File: config.mk
export PLATFORM = asap7
export DESIGN_NAME = window_fetch_flat
export DESIGN_NICKNAME = d
export VERILOG_FILES = /design/src/rtl/window_fetch_if.sv /design/src/rtl/window_fetch.sv /design/src/flat_wrapper.sv
export SDC_FILE = /design/constraint.sdc
export NUM_CORES = 1
export LEC_CHECK = 0
export ABC_AREA = 1
export CAP_MARGIN = 20
export CORE_MARGIN = 0.5
export CORE_UTILIZATION = 55
export CORNER = BC
export CTS_BUF_LIST = BUFx2_ASAP7_75t_R
export DETAILED_ROUTE_END_ITERATION = 16
export DONT_BUFFER_PORTS = 1
export PLACE_DENSITY = 0.73
export RECOVER_POWER = 100
export SKIP_CTS_REPAIR_TIMING = 1
export SLEW_MARGIN = 20
export SYNTH_ARGS = -nofsm -noshare
export SYNTH_HDL_FRONTEND = slang
export SYNTH_SLANG_ARGS = --single-unit
File: constraint.sdc
# times in ps, capacitances in fF
create_clock -name clk -period 280 [get_ports clk]
set_input_delay 28 -clock clk [delete_from_list [all_inputs] [get_ports clk]]
set_output_delay 28 -clock clk [all_outputs]
set_load 1 [all_outputs]
File: src/rtl/window_fetch_if.sv
// Bundles the anchor handshake, image RAM read port and window output handshake
// used by window_fetch. The master side is the fetch engine; the slave side is
// the surrounding system (anchor source, image RAM and window consumer).
interface window_fetch_if #(
    parameter int DATA_W   = 8,
    parameter int WIN_BITS = 200
);
    logic                anchor_valid;
    logic                anchor_ready;
    logic [31:0]         anchor_addr;
    logic                ram_rd_en;
    logic [31:0]         ram_rd_addr;
    logic [DATA_W-1:0]   ram_rd_data;
    logic                win_valid;
    logic                win_ready;
    logic [WIN_BITS-1:0] win_data;
    logic [31:0]         win_anchor;
    logic                frame_last;

    modport master (
        input  anchor_valid, anchor_addr, ram_rd_data, win_ready,
        output anchor_ready, ram_rd_en, ram_rd_addr, win_valid, win_data, win_anchor, frame_last
    );

    modport slave (
        output anchor_valid, anchor_addr, ram_rd_data, win_ready,
        input  anchor_ready, ram_rd_en, ram_rd_addr, win_valid, win_data, win_anchor, frame_last
    );
endinterface

File: src/rtl/window_fetch.sv
// Window fetch engine: accepts a top-left anchor address, reads an
// H_WINDOW_LEN x V_WINDOW_LEN block of pixels from an image RAM with one-cycle
// read latency, packs them row-major into win_data and presents the window
// through a valid/ready handshake. A running window counter flags the last
// window of a frame on frame_last.
module window_fetch #(
    parameter int H_WINDOW_LEN = 5,
    parameter int V_WINDOW_LEN = 5,
    parameter int H_IMAGE_LEN  = 30,
    parameter int V_IMAGE_LEN  = 30,
    parameter int DATA_W       = 8
) (
    input  logic          clk,
    input  logic          rst,
    window_fetch_if.master bus
);
    localparam int NUM_PIX  = H_WINDOW_LEN * V_WINDOW_LEN;
    localparam int WIN_BITS = NUM_PIX * DATA_W;
    localparam int NUM_WIN  = (H_IMAGE_LEN - H_WINDOW_LEN + 1) * (V_IMAGE_LEN - V_WINDOW_LEN + 1);
    localparam int HW       = (H_WINDOW_LEN > 1) ? $clog2(H_WINDOW_LEN) : 1;
    localparam int VW       = (V_WINDOW_LEN > 1) ? $clog2(V_WINDOW_LEN) : 1;
    localparam int KW       = (NUM_PIX > 1) ? $clog2(NUM_PIX) : 1;
    localparam int CW       = (NUM_WIN > 1) ? $clog2(NUM_WIN) : 1;

    localparam logic [HW-1:0] H_LAST    = HW'(H_WINDOW_LEN - 1);
    localparam logic [VW-1:0] V_LAST    = VW'(V_WINDOW_LEN - 1);
    localparam logic [CW-1:0] COUNT_MAX = CW'(NUM_WIN - 1);
    localparam logic [31:0]   PITCH     = 32'(H_IMAGE_LEN);

    typedef enum logic [1:0] {
        IDLE,
        FETCH,
        DRAIN,
        OUT
    } state_t;

    state_t              state;
    logic [HW-1:0]       h;
    logic [VW-1:0]       v;
    logic [KW-1:0]       k;
    logic [31:0]         row_addr;
    logic                cap_pending;
    logic [KW-1:0]       cap_slot;
    logic [CW-1:0]       win_count;

    logic                anchor_ready;
    logic                rd_en;
    logic [31:0]         rd_addr;
    logic                win_valid;
    logic [WIN_BITS-1:0] win_data;
    logic [31:0]         win_anchor;
    logic                frame_last;

    assign bus.anchor_ready = anchor_ready;
    assign bus.ram_rd_en    = rd_en;
    assign bus.ram_rd_addr  = rd_addr;
    assign bus.win_valid    = win_valid;
    assign bus.win_data     = win_data;
    assign bus.win_anchor   = win_anchor;
    assign bus.frame_last   = frame_last;

    // Sequencer: issues one read per FETCH cycle, captures each returning pixel
    // one cycle later into its slot, then holds the window until it is taken.
    always_ff @(posedge clk) begin
        if (rst) begin
            state        <= IDLE;
            h            <= '0;
            v            <= '0;
            k            <= '0;
            row_addr     <= '0;
            cap_pending  <= 1'b0;
            cap_slot     <= '0;
            win_count    <= '0;
            anchor_ready <= 1'b1;
            rd_en        <= 1'b0;
            rd_addr      <= '0;
            win_valid    <= 1'b0;
            win_data     <= '0;
            win_anchor   <= '0;
            frame_last   <= 1'b0;
        end else begin
            cap_pending <= 1'b0;
            if (cap_pending) begin
                win_data[int'(cap_slot)*DATA_W +: DATA_W] <= bus.ram_rd_data;
            end

            case (state)
                IDLE: begin
                    if (bus.anchor_valid) begin
                        state        <= FETCH;
                        anchor_ready <= 1'b0;
                        win_anchor   <= bus.anchor_addr;
                        row_addr     <= bus.anchor_addr;
                        rd_addr      <= bus.anchor_addr;
                        rd_en        <= 1'b1;
                        h            <= '0;
                        v            <= '0;
                        k            <= '0;
                    end
                end
                FETCH: begin
                    cap_pending <= 1'b1;
                    cap_slot    <= k;
                    k           <= k + 1'b1;
                    if (h == H_LAST) begin
                        h <= '0;
                        if (v == V_LAST) begin
                            v     <= '0;
                            rd_en <= 1'b0;
                            state <= DRAIN;
                        end else begin
                            v        <= v + 1'b1;
                            row_addr <= row_addr + PITCH;
                            rd_addr  <= row_addr + PITCH;
                        end
                    end else begin
                        h       <= h + 1'b1;
                        rd_addr <= rd_addr + 32'd1;
                    end
                end
                DRAIN: begin
                    state      <= OUT;
                    win_valid  <= 1'b1;
                    frame_last <= (win_count == COUNT_MAX);
                end
                OUT: begin
                    if (bus.win_ready) begin
                        state        <= IDLE;
                        win_valid    <= 1'b0;
                        frame_last   <= 1'b0;
                        anchor_ready <= 1'b1;
                        win_count    <= (win_count == COUNT_MAX) ? '0 : win_count + 1'b1;
                    end
                end
                default: state <= IDLE;
            endcase
        end
    end
endmodule

File: src/flat_wrapper.sv
// flat-port wrapper written by rule: the top's interface ports become plain ports
module window_fetch_flat 
#(
    parameter int H_WINDOW_LEN = 5,
    parameter int V_WINDOW_LEN = 5,
    parameter int H_IMAGE_LEN  = 30,
    parameter int V_IMAGE_LEN  = 30,
    parameter int DATA_W       = 8
)
  (clk, rst, bus_anchor_valid, bus_anchor_addr, bus_ram_rd_data, bus_win_ready, bus_anchor_ready, bus_ram_rd_en, bus_ram_rd_addr, bus_win_valid, bus_win_data, bus_win_anchor, bus_frame_last);
  window_fetch_if #(.DATA_W(DATA_W), .WIN_BITS(((5) * (5) * DATA_W))) bus_i ();
  input  logic clk;
  input  logic rst;
  input wire logic [$bits(bus_i.anchor_valid)-1:0] bus_anchor_valid;
  input wire logic [$bits(bus_i.anchor_addr)-1:0] bus_anchor_addr;
  input wire logic [$bits(bus_i.ram_rd_data)-1:0] bus_ram_rd_data;
  input wire logic [$bits(bus_i.win_ready)-1:0] bus_win_ready;
  output wire logic [$bits(bus_i.anchor_ready)-1:0] bus_anchor_ready;
  output wire logic [$bits(bus_i.ram_rd_en)-1:0] bus_ram_rd_en;
  output wire logic [$bits(bus_i.ram_rd_addr)-1:0] bus_ram_rd_addr;
  output wire logic [$bits(bus_i.win_valid)-1:0] bus_win_valid;
  output wire logic [$bits(bus_i.win_data)-1:0] bus_win_data;
  output wire logic [$bits(bus_i.win_anchor)-1:0] bus_win_anchor;
  output wire logic [$bits(bus_i.frame_last)-1:0] bus_frame_last;
  assign bus_i.anchor_valid = bus_anchor_valid;
  assign bus_i.anchor_addr = bus_anchor_addr;
  assign bus_i.ram_rd_data = bus_ram_rd_data;
  assign bus_i.win_ready = bus_win_ready;
  assign bus_anchor_ready = bus_i.anchor_ready;
  assign bus_ram_rd_en = bus_i.ram_rd_en;
  assign bus_ram_rd_addr = bus_i.ram_rd_addr;
  assign bus_win_valid = bus_i.win_valid;
  assign bus_win_data = bus_i.win_data;
  assign bus_win_anchor = bus_i.win_anchor;
  assign bus_frame_last = bus_i.frame_last;
  window_fetch #(.H_WINDOW_LEN(H_WINDOW_LEN), .V_WINDOW_LEN(V_WINDOW_LEN), .H_IMAGE_LEN(H_IMAGE_LEN), .V_IMAGE_LEN(V_IMAGE_LEN), .DATA_W(DATA_W)) u_core (.clk(clk), .rst(rst), .bus(bus_i));
endmodule
==> flow_summary.toml, run 1 <==
[run_status]
status = "finished, final reports clean"

[critical_path]
path_class = "reg2reg"
startpoint_type = "flop"
arrival_ps = 345
cp.required_ps = 355
worstPathMaxFanout = 10
end_kind = "flop"

[clock_network]
clockBufferDepth = 3
clock-root-buffer = "BUFx2"
cts_sinks = 329
cts_tree = "built"
clock_latency_ps = 82
h-tree-depth = 2
cts.clk_slew.worst_paths_ps = 19
cts_buffers = 57

[sta]
min_period_ps = 270
rsz0062_at_grt = "false"
slew_headroom_pct = 2.82
tns_ps = 0
setup_viol = 0
maxSlewViolCount = 0
worst_pin_slew_ps = 311
layout_setup_ws_ps = 10.1
min_period_over_period_pct = 96.4
fmax_mhz = 3710
holdWs_ps = 10.0
hold_viol_final = 0
worst_clock_skew_ps = 9.12

[routing]
drc = 0
drtAntennaViolNets = 0
drtIter0Drc = 369
routedWlPerCell_um = 2.48
dr_total_vias = 18700
routed_wl_mm = 6.16
drt_pass1_iterations = 4
drt-vias-per-instance = 7.54

[floorplan]
die_h_um = 22.1
coreArea_um2 = 437
start_util_pct = 56.0
die_area_um2 = 488
pin_count = 312
fp.dieW_um = 22.1
std_cell_rows = 77

[yosys]
synthesis.nets = 2100
async_reset_ff_share_pct = 0
syn_inst = 2056
synthDistinctLibCells = 38
synth_ff_type = "DFFHQNx1"
syn_avg_cell_area_um2 = 0.119
yosysWarnings = 1
synth_area_um2 = 245
ys_ff_latch = 329
yosysSeqAreaShare_pct = 39.2

[finish]
synthToLayoutAreaGrowth_pct = 10.2
diodes = 0
drive_gt1_share_pct = 32.0
nNetsFinal = 2339
final_util_pct = 61.7

[pwr]
peakVddDrop_v = 0.00507
sw_frac_of_total_pct = 33.3
power.density_nw_per_um2 = 15000
power.switching_uw = 1340
p_int_uw = 2690
combPwrFrac_pct = 25.0
seqPwrFrac_pct = 49.1
power_frac_clock_pct = 25.9
p_leak_uw = 0.162

[hold_path]
hold_path.class = "in2reg"

[placed_design]
post-dp-hpwl_mm = 4.25
gp_congestion = 0.589
dp_slack_ps = 7.16
port_buffers = 0

[global_route]
overflow = 0
grt_pass1_wl_mm = 8.61
gr-usage-all-layers_pct = 14.0
grt_pass1_vias = 15800
grt_max_degree = 132

[run]
cap_viol_max_count = 0
## flip-flops by register name, summed over array words and instances (netlist names)
| name | flops |
|---|---|
| u_core.v | 3 |
| u_core.bus.anchor_ready | 1 |
| u_core.row_addr | 32 |
| u_core.bus.win_valid | 1 |
| u_core.bus.win_data | 200 |
| u_core.cap_slot | 5 |
| u_core.state | 2 |
| u_core.bus.win_anchor | 32 |
| u_core.bus.ram_rd_addr | 32 |
| u_core.win_count | 10 |
| u_core.k | 5 |
| u_core.h | 3 |
| u_core.cap_pending | 1 |
| u_core.bus.ram_rd_en | 1 |
| u_core.bus.frame_last | 1 |
## worst max-delay path, cell delays in order, from the launching register on
cell and delay, ps:
DFFHQNx2 53, AND3x1 33, AND3x2 35, NOR2x2 21, NAND2x2 16, NOR2x2 29
NAND2x2 23, BUFx6f 20, INVx4 9, OAI21x1 11, NOR2x1 9
## cells by family after synthesis
family,share of synthesized area (%)
simple gates,20.8
xor+xnor,1.25
flops,39.2
buf+inv,10.2
compound gates,28.5
## area by class of cell
type / count / area, um^2
clock buffers: 78 / 5.69
clock inverters: 13 / 0.831
fillers: 2363 / 167
inverters: 382 / 16.9
multi-input cells: 1234 / 124
flip-flops and latches: 329 / 96.0
well taps: 154 / 4.49
repair buffers: 291 / 22.0
## cell usage in the layout (no fill, tap or decap), types with 4 or more instances in the layout
master,instances
AO22x1,5
AOI211x1,4
AND2x2,62
NAND3x1,9
AOI21x1,162
OR5x1,6
BUFx6f,5
OA21x2,211
AND3x1,76
INVx1,375
OR4x1,33
OAI21x1,53
BUFx2,340
AND4x1,11
DFFHQNx1,328
OA211x2,46
NOR2x1,143
AO21x1,170
XOR2x2,16
NOR2x2,4
INVx2,14
NAND2x2,8
NAND2x1,192
BUFx3,23
## cell usage after synthesis (2+ instances only)
| master | instances | area, um^2 |
|---|---|---|
| XOR2x2 | 16 | 2.57 |
| OAI22x1 | 2 | 0.292 |
| XNOR2x2 | 3 | 0.481 |
| DFFHQNx1 | 329 | 95.9 |
| BUFx2 | 108 | 7.87 |
| OR2x2 | 2 | 0.175 |
| NOR2x2 | 4 | 0.583 |
| INVx2 | 3 | 0.175 |
| NOR2x1 | 143 | 12.5 |
| AND5x1 | 3 | 0.350 |
| OR5x1 | 6 | 0.700 |
| AO32x1 | 2 | 0.233 |
| AOI21x1 | 162 | 18.9 |
| OR3x1 | 2 | 0.175 |
| OA211x2 | 46 | 5.37 |
| NAND3x1 | 9 | 1.44 |
| AND3x2 | 2 | 0.204 |
| OR4x1 | 33 | 3.37 |
| AO21x1 | 170 | 14.9 |
| BUFx3 | 3 | 0.262 |
| AOI221x1 | 2 | 0.408 |
| AOI211x1 | 4 | 0.700 |
| OAI21x1 | 53 | 6.18 |
| NAND2x1 | 192 | 16.8 |
| AND3x1 | 75 | 6.56 |
| AND4x1 | 11 | 1.12 |
| AND2x2 | 62 | 5.42 |
| AO22x1 | 5 | 0.656 |
| INVx1 | 377 | 16.5 |
| AOI22x1 | 2 | 0.292 |
| OA21x2 | 211 | 21.5 |
| NAND2x2 | 8 | 1.17 |
## routing by layer
metal  vias up  part of all wire (%)  global-route usage (%)  wire length, um
M1        7118                     -                       -                -
M2        9990                    32                    29.2             1980
M3        1311                    52                    30.1             3190
M4         287                    11                    4.65              704
M5           2                   4.4                    3.88              268
M6           0                  0.11                       0                7
M7           -                     0                       0                0
## power by group through the flow
stage | clock network, uW | registers [uW] | logic, uW
6_report | 1050 | 1980 | 1010
5_1_grt | 1110 | 1990 | 1050
4_1_cts | 1050 | 1980 | 864
3_5_place_dp | 0 | 2050 | 861
3_3_place_gp | 0 | 2050 | 855
2_1_floorplan | 0 | 2040 | 786
## through the flow
stage | cell area (um^2) | instances | power [uW]
final | 269 | 2481 | 4040
after global routing | 269 | 2481 | 4150
after CTS | 252 | 2233 | 3900
after detailed placement | 245 | 2142 | 2910
after global placement | 245 | 2142 | 2900
after floorplan | 245 | 2056 | 2820
## worst paths after layout
kind                      startpoint  cells past startpoint                 endpoint  slack, ps
min reg2reg  u_core.bus.win_data[10]                      1  u_core.bus.win_data[10]         36
max               u_core.cap_slot[0]                     10  u_core.bus.win_data[98]         10
min               bus_ram_rd_data[0]                      5  u_core.bus.win_data[24]         10
max reg2reg       u_core.cap_slot[0]                     10  u_core.bus.win_data[98]         10
(Power assumes the default switching activity.)
==> run 2, diff against run 1 <==
ABC_AREA = unset   (was 1)
==> run 2 against run 1 <==
Compared with the run above:
- power shrank 15%
- critical path type unchanged
- first-iteration DRC count increased by 4.6%
- clock skew fell by 1.5 ps
- synthesized cell count fell by 9.8%
- worst hold slack worse by 4.6 ps
- die area is 5.6% lower
- synthesized area is 5.9% lower
==> flow_summary.toml, run 2 <==
[yosys]
ys_ff_latch = 329
syn_avg_cell_area_um2 = 0.124
yosysWarnings = 1
async_reset_ff_share_pct = 0
synthTopCellsByArea = "DFFHQNx1, OA211x2, NAND2x1"
syn_inst = 1855
synthDistinctLibCells = 34
synth.most_common_cell = "DFFHQNx1"
yosysSeqAreaShare_pct = 41.7
synth_ff_type = "DFFHQNx1"
synth_top_area_share_pct = 41.7
synthesis.nets = 1899
yosysTopAreaCell = "DFFHQNx1"
synth_area_um2 = 230
synth_common_cells = "DFFHQNx1, INVx1, OA211x2"

[routing]
wl_m4_um = 776
routedWlPerCell_um = 2.54
routed_wl_mm = 5.62
highest_layer = "M5"
wl_m2_mm = 1.92
dr_total_vias = 17600
wl_m3_mm = 2.70
drtAntennaViolNets = 0
drtIter0Drc = 386
drc = 0
drt-vias-per-instance = 7.97
drt_pass1_iterations = 4

[clock_network]
cts_sinks = 329
cts_buffers = 55
cts_tree = "built"
clock-root-buffer = "BUFx2"
cts.clk_slew.worst_paths_ps = 20
h-tree-depth = 2
clock_latency_ps = 80
clockBufferDepth = 3

[floorplan]
start_util_pct = 55.7
die_h_um = 21.5
std_cell_rows = 75
coreArea_um2 = 413
pin_count = 312
fp.dieW_um = 21.5
die_area_um2 = 460

[sta]
rsz0062_at_grt = "false"
maxSlewViolCount = 0
tns_ps = 0
min_period_over_period_pct = 97.4
min_period_ps = 273
worst_clock_skew_ps = 7.62
hold_viol_final = 0
worst_pin_slew_ps = 195
fmax_mhz = 3670
slew_headroom_pct = 38.9
setup_viol = 0

[pwr]
peakVddDrop_v = 0.00414
power.switching_uw = 970
sw_frac_of_total_pct = 28.3
combPwrFrac_pct = 15.1
fin_total_pwr_uw = 3430
p_int_uw = 2450
seqPwrFrac_pct = 55.1
p_leak_uw = 0.155
power.density_nw_per_um2 = 13700
power_frac_clock_pct = 29.8

[critical_path]
worstPathMaxFanout = 17
regToRegEndpoint = "u_core.row_addr[21]"
end_kind = "flop"
r2r_cells = 9
cp.required_ps = 349
path_class = "reg2reg"
arrival_ps = 342
regToRegSetupSlack_ps = 7
startpoint_type = "flop"
r2r_start = "u_core.row_addr[6]"

[placed_design]
place_inst = 1905
gp_congestion = 0.576
port_buffers = 0
post-dp-hpwl_mm = 3.66

[finish]
final_util_pct = 60.6
multi_input_area_um2 = 109
regArea_um2 = 95.9
fillCellCount = 2183
diodes = 0
instances_no_fill = 2214
drive_gt1_share_pct = 38.2
synthToLayoutAreaGrowth_pct = 8.78
layout_commonest_cell = "BUFx2"
nNetsFinal = 2079
largest_reg_flops = 200
mostFrequentLayoutCells = "BUFx2, DFFHQNx1, INVx1"
top_register = "u_core.bus.win_data"

[hold_path]
hold_path.class = "in2reg"
hold_depth = 2
holdPathEnd = "u_core.row_addr[27]"
min_from = "rst"

[global_route]
overflow = 0
gr-usage-all-layers_pct = 13.4
grt_pass1_wl_mm = 7.90
grt_pass1_vias = 14200
grt_max_degree = 60

[run_status]
status = "finished, final reports clean"

[run]
cap_viol_max_count = 0
## run 2: power by group through the flow
stage	Combinational [uW]	Sequential, uW	Clock, uW
2_1_floorplan	382	1950	0
3_3_place_gp	411	1950	0
3_5_place_dp	414	1950	0
4_1_cts	415	1890	1030
5_1_grt	538	1890	1090
6_report	518	1890	1020
## run 2: logic make-up after synthesis
family	count (synthesis)	share of synthesized area (%)
buf+inv	465	10.8
flops	329	41.7
simple gates	552	21.5
compound gates	479	23.9
xor+xnor	30	2.12
## run 2: worst max path at each step
stage | start | to | cells past startpoint
after detailed placement | u_core.bus.ram_rd_addr[9] | u_core.bus.ram_rd_addr[20] | 6
after CTS | u_core.cap_slot[2] | u_core.bus.win_data[93] | 7
after global routing | u_core.row_addr[6] | u_core.row_addr[21] | 9
after floorplan | u_core.cap_slot[2] | u_core.bus.win_data[30] | 8
after global placement | u_core.bus.ram_rd_addr[8] | u_core.bus.ram_rd_addr[20] | 6
final | u_core.row_addr[6] | u_core.row_addr[21] | 9
## run 2: layer usage
layer / GRT usage [%] / vias to the layer above
M7: 0 / -
M6: 0 / 0
M5: 4.11 / 0
M4: 4.68 / 262
M3: 25.8 / 1411
M2: 31.4 / 9404
M1: - / 6561
## run 2: metrics by stage
stage               setup WS (ps)  area, um^2  hold slack, ps
global route                 1.56         250           0.192
global placement             24.4         228            31.7
finish                       7.17         250            5.43
detailed placement           23.3         228            31.0
CTS                          24.7         235           -57.3
floorplan                    27.4         230            35.5
## run 2: layout make-up
| class | instances | area share (%) |
|---|---|---|
| Timing Repair Buffer | 273 | 8.26 |
| Sequential cell | 329 | 38.3 |
| Multi-Input combinational cell | 1061 | 43.7 |
| Inverter | 315 | 5.52 |
| Clock buffer | 78 | 2.27 |
| Tap cell | 150 | 1.75 |
| Clock inverter | 8 | 0.210 |
## run 2: critical path: stages (launching register included)
cell,delay (ps)
DFFHQNx1,48
OR2x2,27
OR4x1,43
BUFx3,33
OR3x1,32
OR3x1,22
AO21x1,14
BUFx2,14
AOI21x1,8
BUFx2,18
==> run 3, diff against run 2 <==
--- a/config.mk
+++ b/config.mk
@@ -11,4 +11,5 @@
 export CORNER = BC
 export CTS_BUF_LIST = BUFx2_ASAP7_75t_R
+export CTS_CLUSTER_SIZE = 16
 export DETAILED_ROUTE_END_ITERATION = 16
 export DONT_BUFFER_PORTS = 1
==> constraint.sdc (replaced) <==
# times in ps, capacitances in fF
create_clock -name clk -period 290 [get_ports clk]
set_input_delay 29 -clock clk [delete_from_list [all_inputs] [get_ports clk]]
set_output_delay 29 -clock clk [all_outputs]
set_load 5 [all_outputs]
==> run 3 against run 2 <==
Compared with the run above:
- register-to-register slack hardly changed
- critical path depth stayed put
- worst setup slack worse by 0.82 ps
- routed wire length is 1.1% lower
- largest cell class unchanged
==> flow_summary.toml, run 3 (synthesis results as in run 2) <==
[critical_path]
regToRegEndpoint = "u_core.row_addr[18]"
path_class = "reg2reg"
r2r_start = "u_core.row_addr[6]"
arrival_ps = 353
cp.required_ps = 359
r2r_cells = 9
end_kind = "flop"
worstPathMaxFanout = 16
startpoint_type = "flop"
regToRegSetupSlack_ps = 6

[hold_path]
hold_depth = 3
min_from = "bus_ram_rd_data[6]"
hold_path.class = "in2reg"
holdPathEnd = "u_core.bus.win_data[22]"

[floorplan]
start_util_pct = 55.7
fp.dieW_um = 21.5
pin_count = 312
die_h_um = 21.5
std_cell_rows = 75
die_area_um2 = 460
coreArea_um2 = 413

[routing]
drt_pass1_iterations = 4
drt-vias-per-instance = 7.93
drtAntennaViolNets = 0
drtIter0Drc = 404
routedWlPerCell_um = 2.51
routed_wl_mm = 5.56
dr_total_vias = 17500
drc = 0

[finish]
fillCellCount = 2123
largest_reg_flops = 200
drive_gt1_share_pct = 38.1
nNetsFinal = 2069
top_register = "u_core.bus.win_data"
mostFrequentLayoutCells = "DFFHQNx1, BUFx2, INVx1"
diodes = 0
synthToLayoutAreaGrowth_pct = 8.53
stdcell_area_um2 = 250
layout_commonest_cell = "DFFHQNx1"
regArea_um2 = 95.9
multi_input_area_um2 = 109

[run_status]
status = "finished, final reports clean"

[sta]
min_period_over_period_pct = 97.8
holdWs_ps = 6.98
hold_viol_final = 0
layout_setup_ws_ps = 6.35
worst_clock_skew_ps = 8.62
slew_headroom_pct = 33.6
worst_pin_slew_ps = 212
setup_viol = 0
maxSlewViolCount = 0
fmax_mhz = 3530
rsz0062_at_grt = "false"
min_period_ps = 284
tns_ps = 0

[pwr]
combPwrFrac_pct = 16.4
power.density_nw_per_um2 = 13600
p_leak_uw = 0.154
power_frac_clock_pct = 29.9
sw_frac_of_total_pct = 29.6
seqPwrFrac_pct = 53.7
p_int_uw = 2390
fin_total_pwr_uw = 3390
peakVddDrop_v = 0.00460
power.switching_uw = 1000

[clock_network]
clock_latency_ps = 80
cts_buffers = 56
cts.clk_slew.worst_paths_ps = 20
cts_tree = "built"
clockBufferDepth = 3
cts_sinks = 329
h-tree-depth = 2
clock-root-buffer = "BUFx2"

[global_route]
overflow = 0
grt_max_degree = 84
grt_pass1_vias = 14300
gr-usage-all-layers_pct = 13.4
grt_pass1_wl_mm = 7.89

[placed_design]
port_buffers = 0
dp_slack_ps = 18.8
post-dp-hpwl_mm = 3.67
gp_congestion = 0.580
placed_area_um2 = 228

[run]
cap_viol_max_count = 0
run 3: layer usage:
layer | wire length [um] | GRT usage [%] | vias to the layer above
M1 | - | - | 6546
M5 | 215 | 3.68 | 0
M7 | 0 | 0 | -
M4 | 739 | 4.54 | 253
M3 | 2690 | 26.4 | 1428
M2 | 1910 | 31.1 | 9299
M6 | 0 | 0 | 0
run 3: area by class of cell:
cell class	count	area share (%)
clock buffers	81	2.36
well taps	150	1.75
repair buffers	262	7.89
clock inverters	12	0.298
multi-input cells	1061	43.8
inverters	315	5.52
flip-flops and latches	329	38.4
run 3: stage by stage:
stage                     util (%)  instances
after floorplan                  -       1855
after global placement        55.1       1899
after detailed placement      55.1       1899
after CTS                     56.7       1992
after global routing          60.4       2210
final                         60.4       2210
run 3: power groups by stage:
stage | logic, uW | clock network, uW | registers (uW)
global route | 576 | 1070 | 1820
detailed placement | 456 | 0 | 1880
finish | 557 | 1010 | 1820
global placement | 453 | 0 | 1880
floorplan | 423 | 0 | 1880
CTS | 457 | 1010 | 1820
run 3: critical path, stage by stage (launching register included):
cell	delay, ps
DFFHQNx1	49
OR2x2	27
OR4x1	45
BUFx3	34
OR4x1	31
XNOR2x2	20
OA211x2	22
BUFx2	15
AOI211x1	9
BUFx2	18
run 3: worst max-delay path by stage:
| stage | startpoint | to | slack [ps] |
|---|---|---|---|
| 2_1_floorplan | u_core.cap_slot[2] | u_core.bus.win_data[30] | 37 |
| 3_3_place_gp | u_core.bus.ram_rd_addr[8] | u_core.bus.ram_rd_addr[20] | 20 |
| 3_5_place_dp | u_core.bus.ram_rd_addr[8] | u_core.bus.ram_rd_addr[20] | 19 |
| 4_1_cts | u_core.bus.ram_rd_addr[8] | u_core.bus.ram_rd_addr[20] | 21 |
| 5_1_grt | u_core.row_addr[6] | u_core.row_addr[12] | 3 |
| 6_report | u_core.row_addr[6] | u_core.row_addr[18] | 6 |
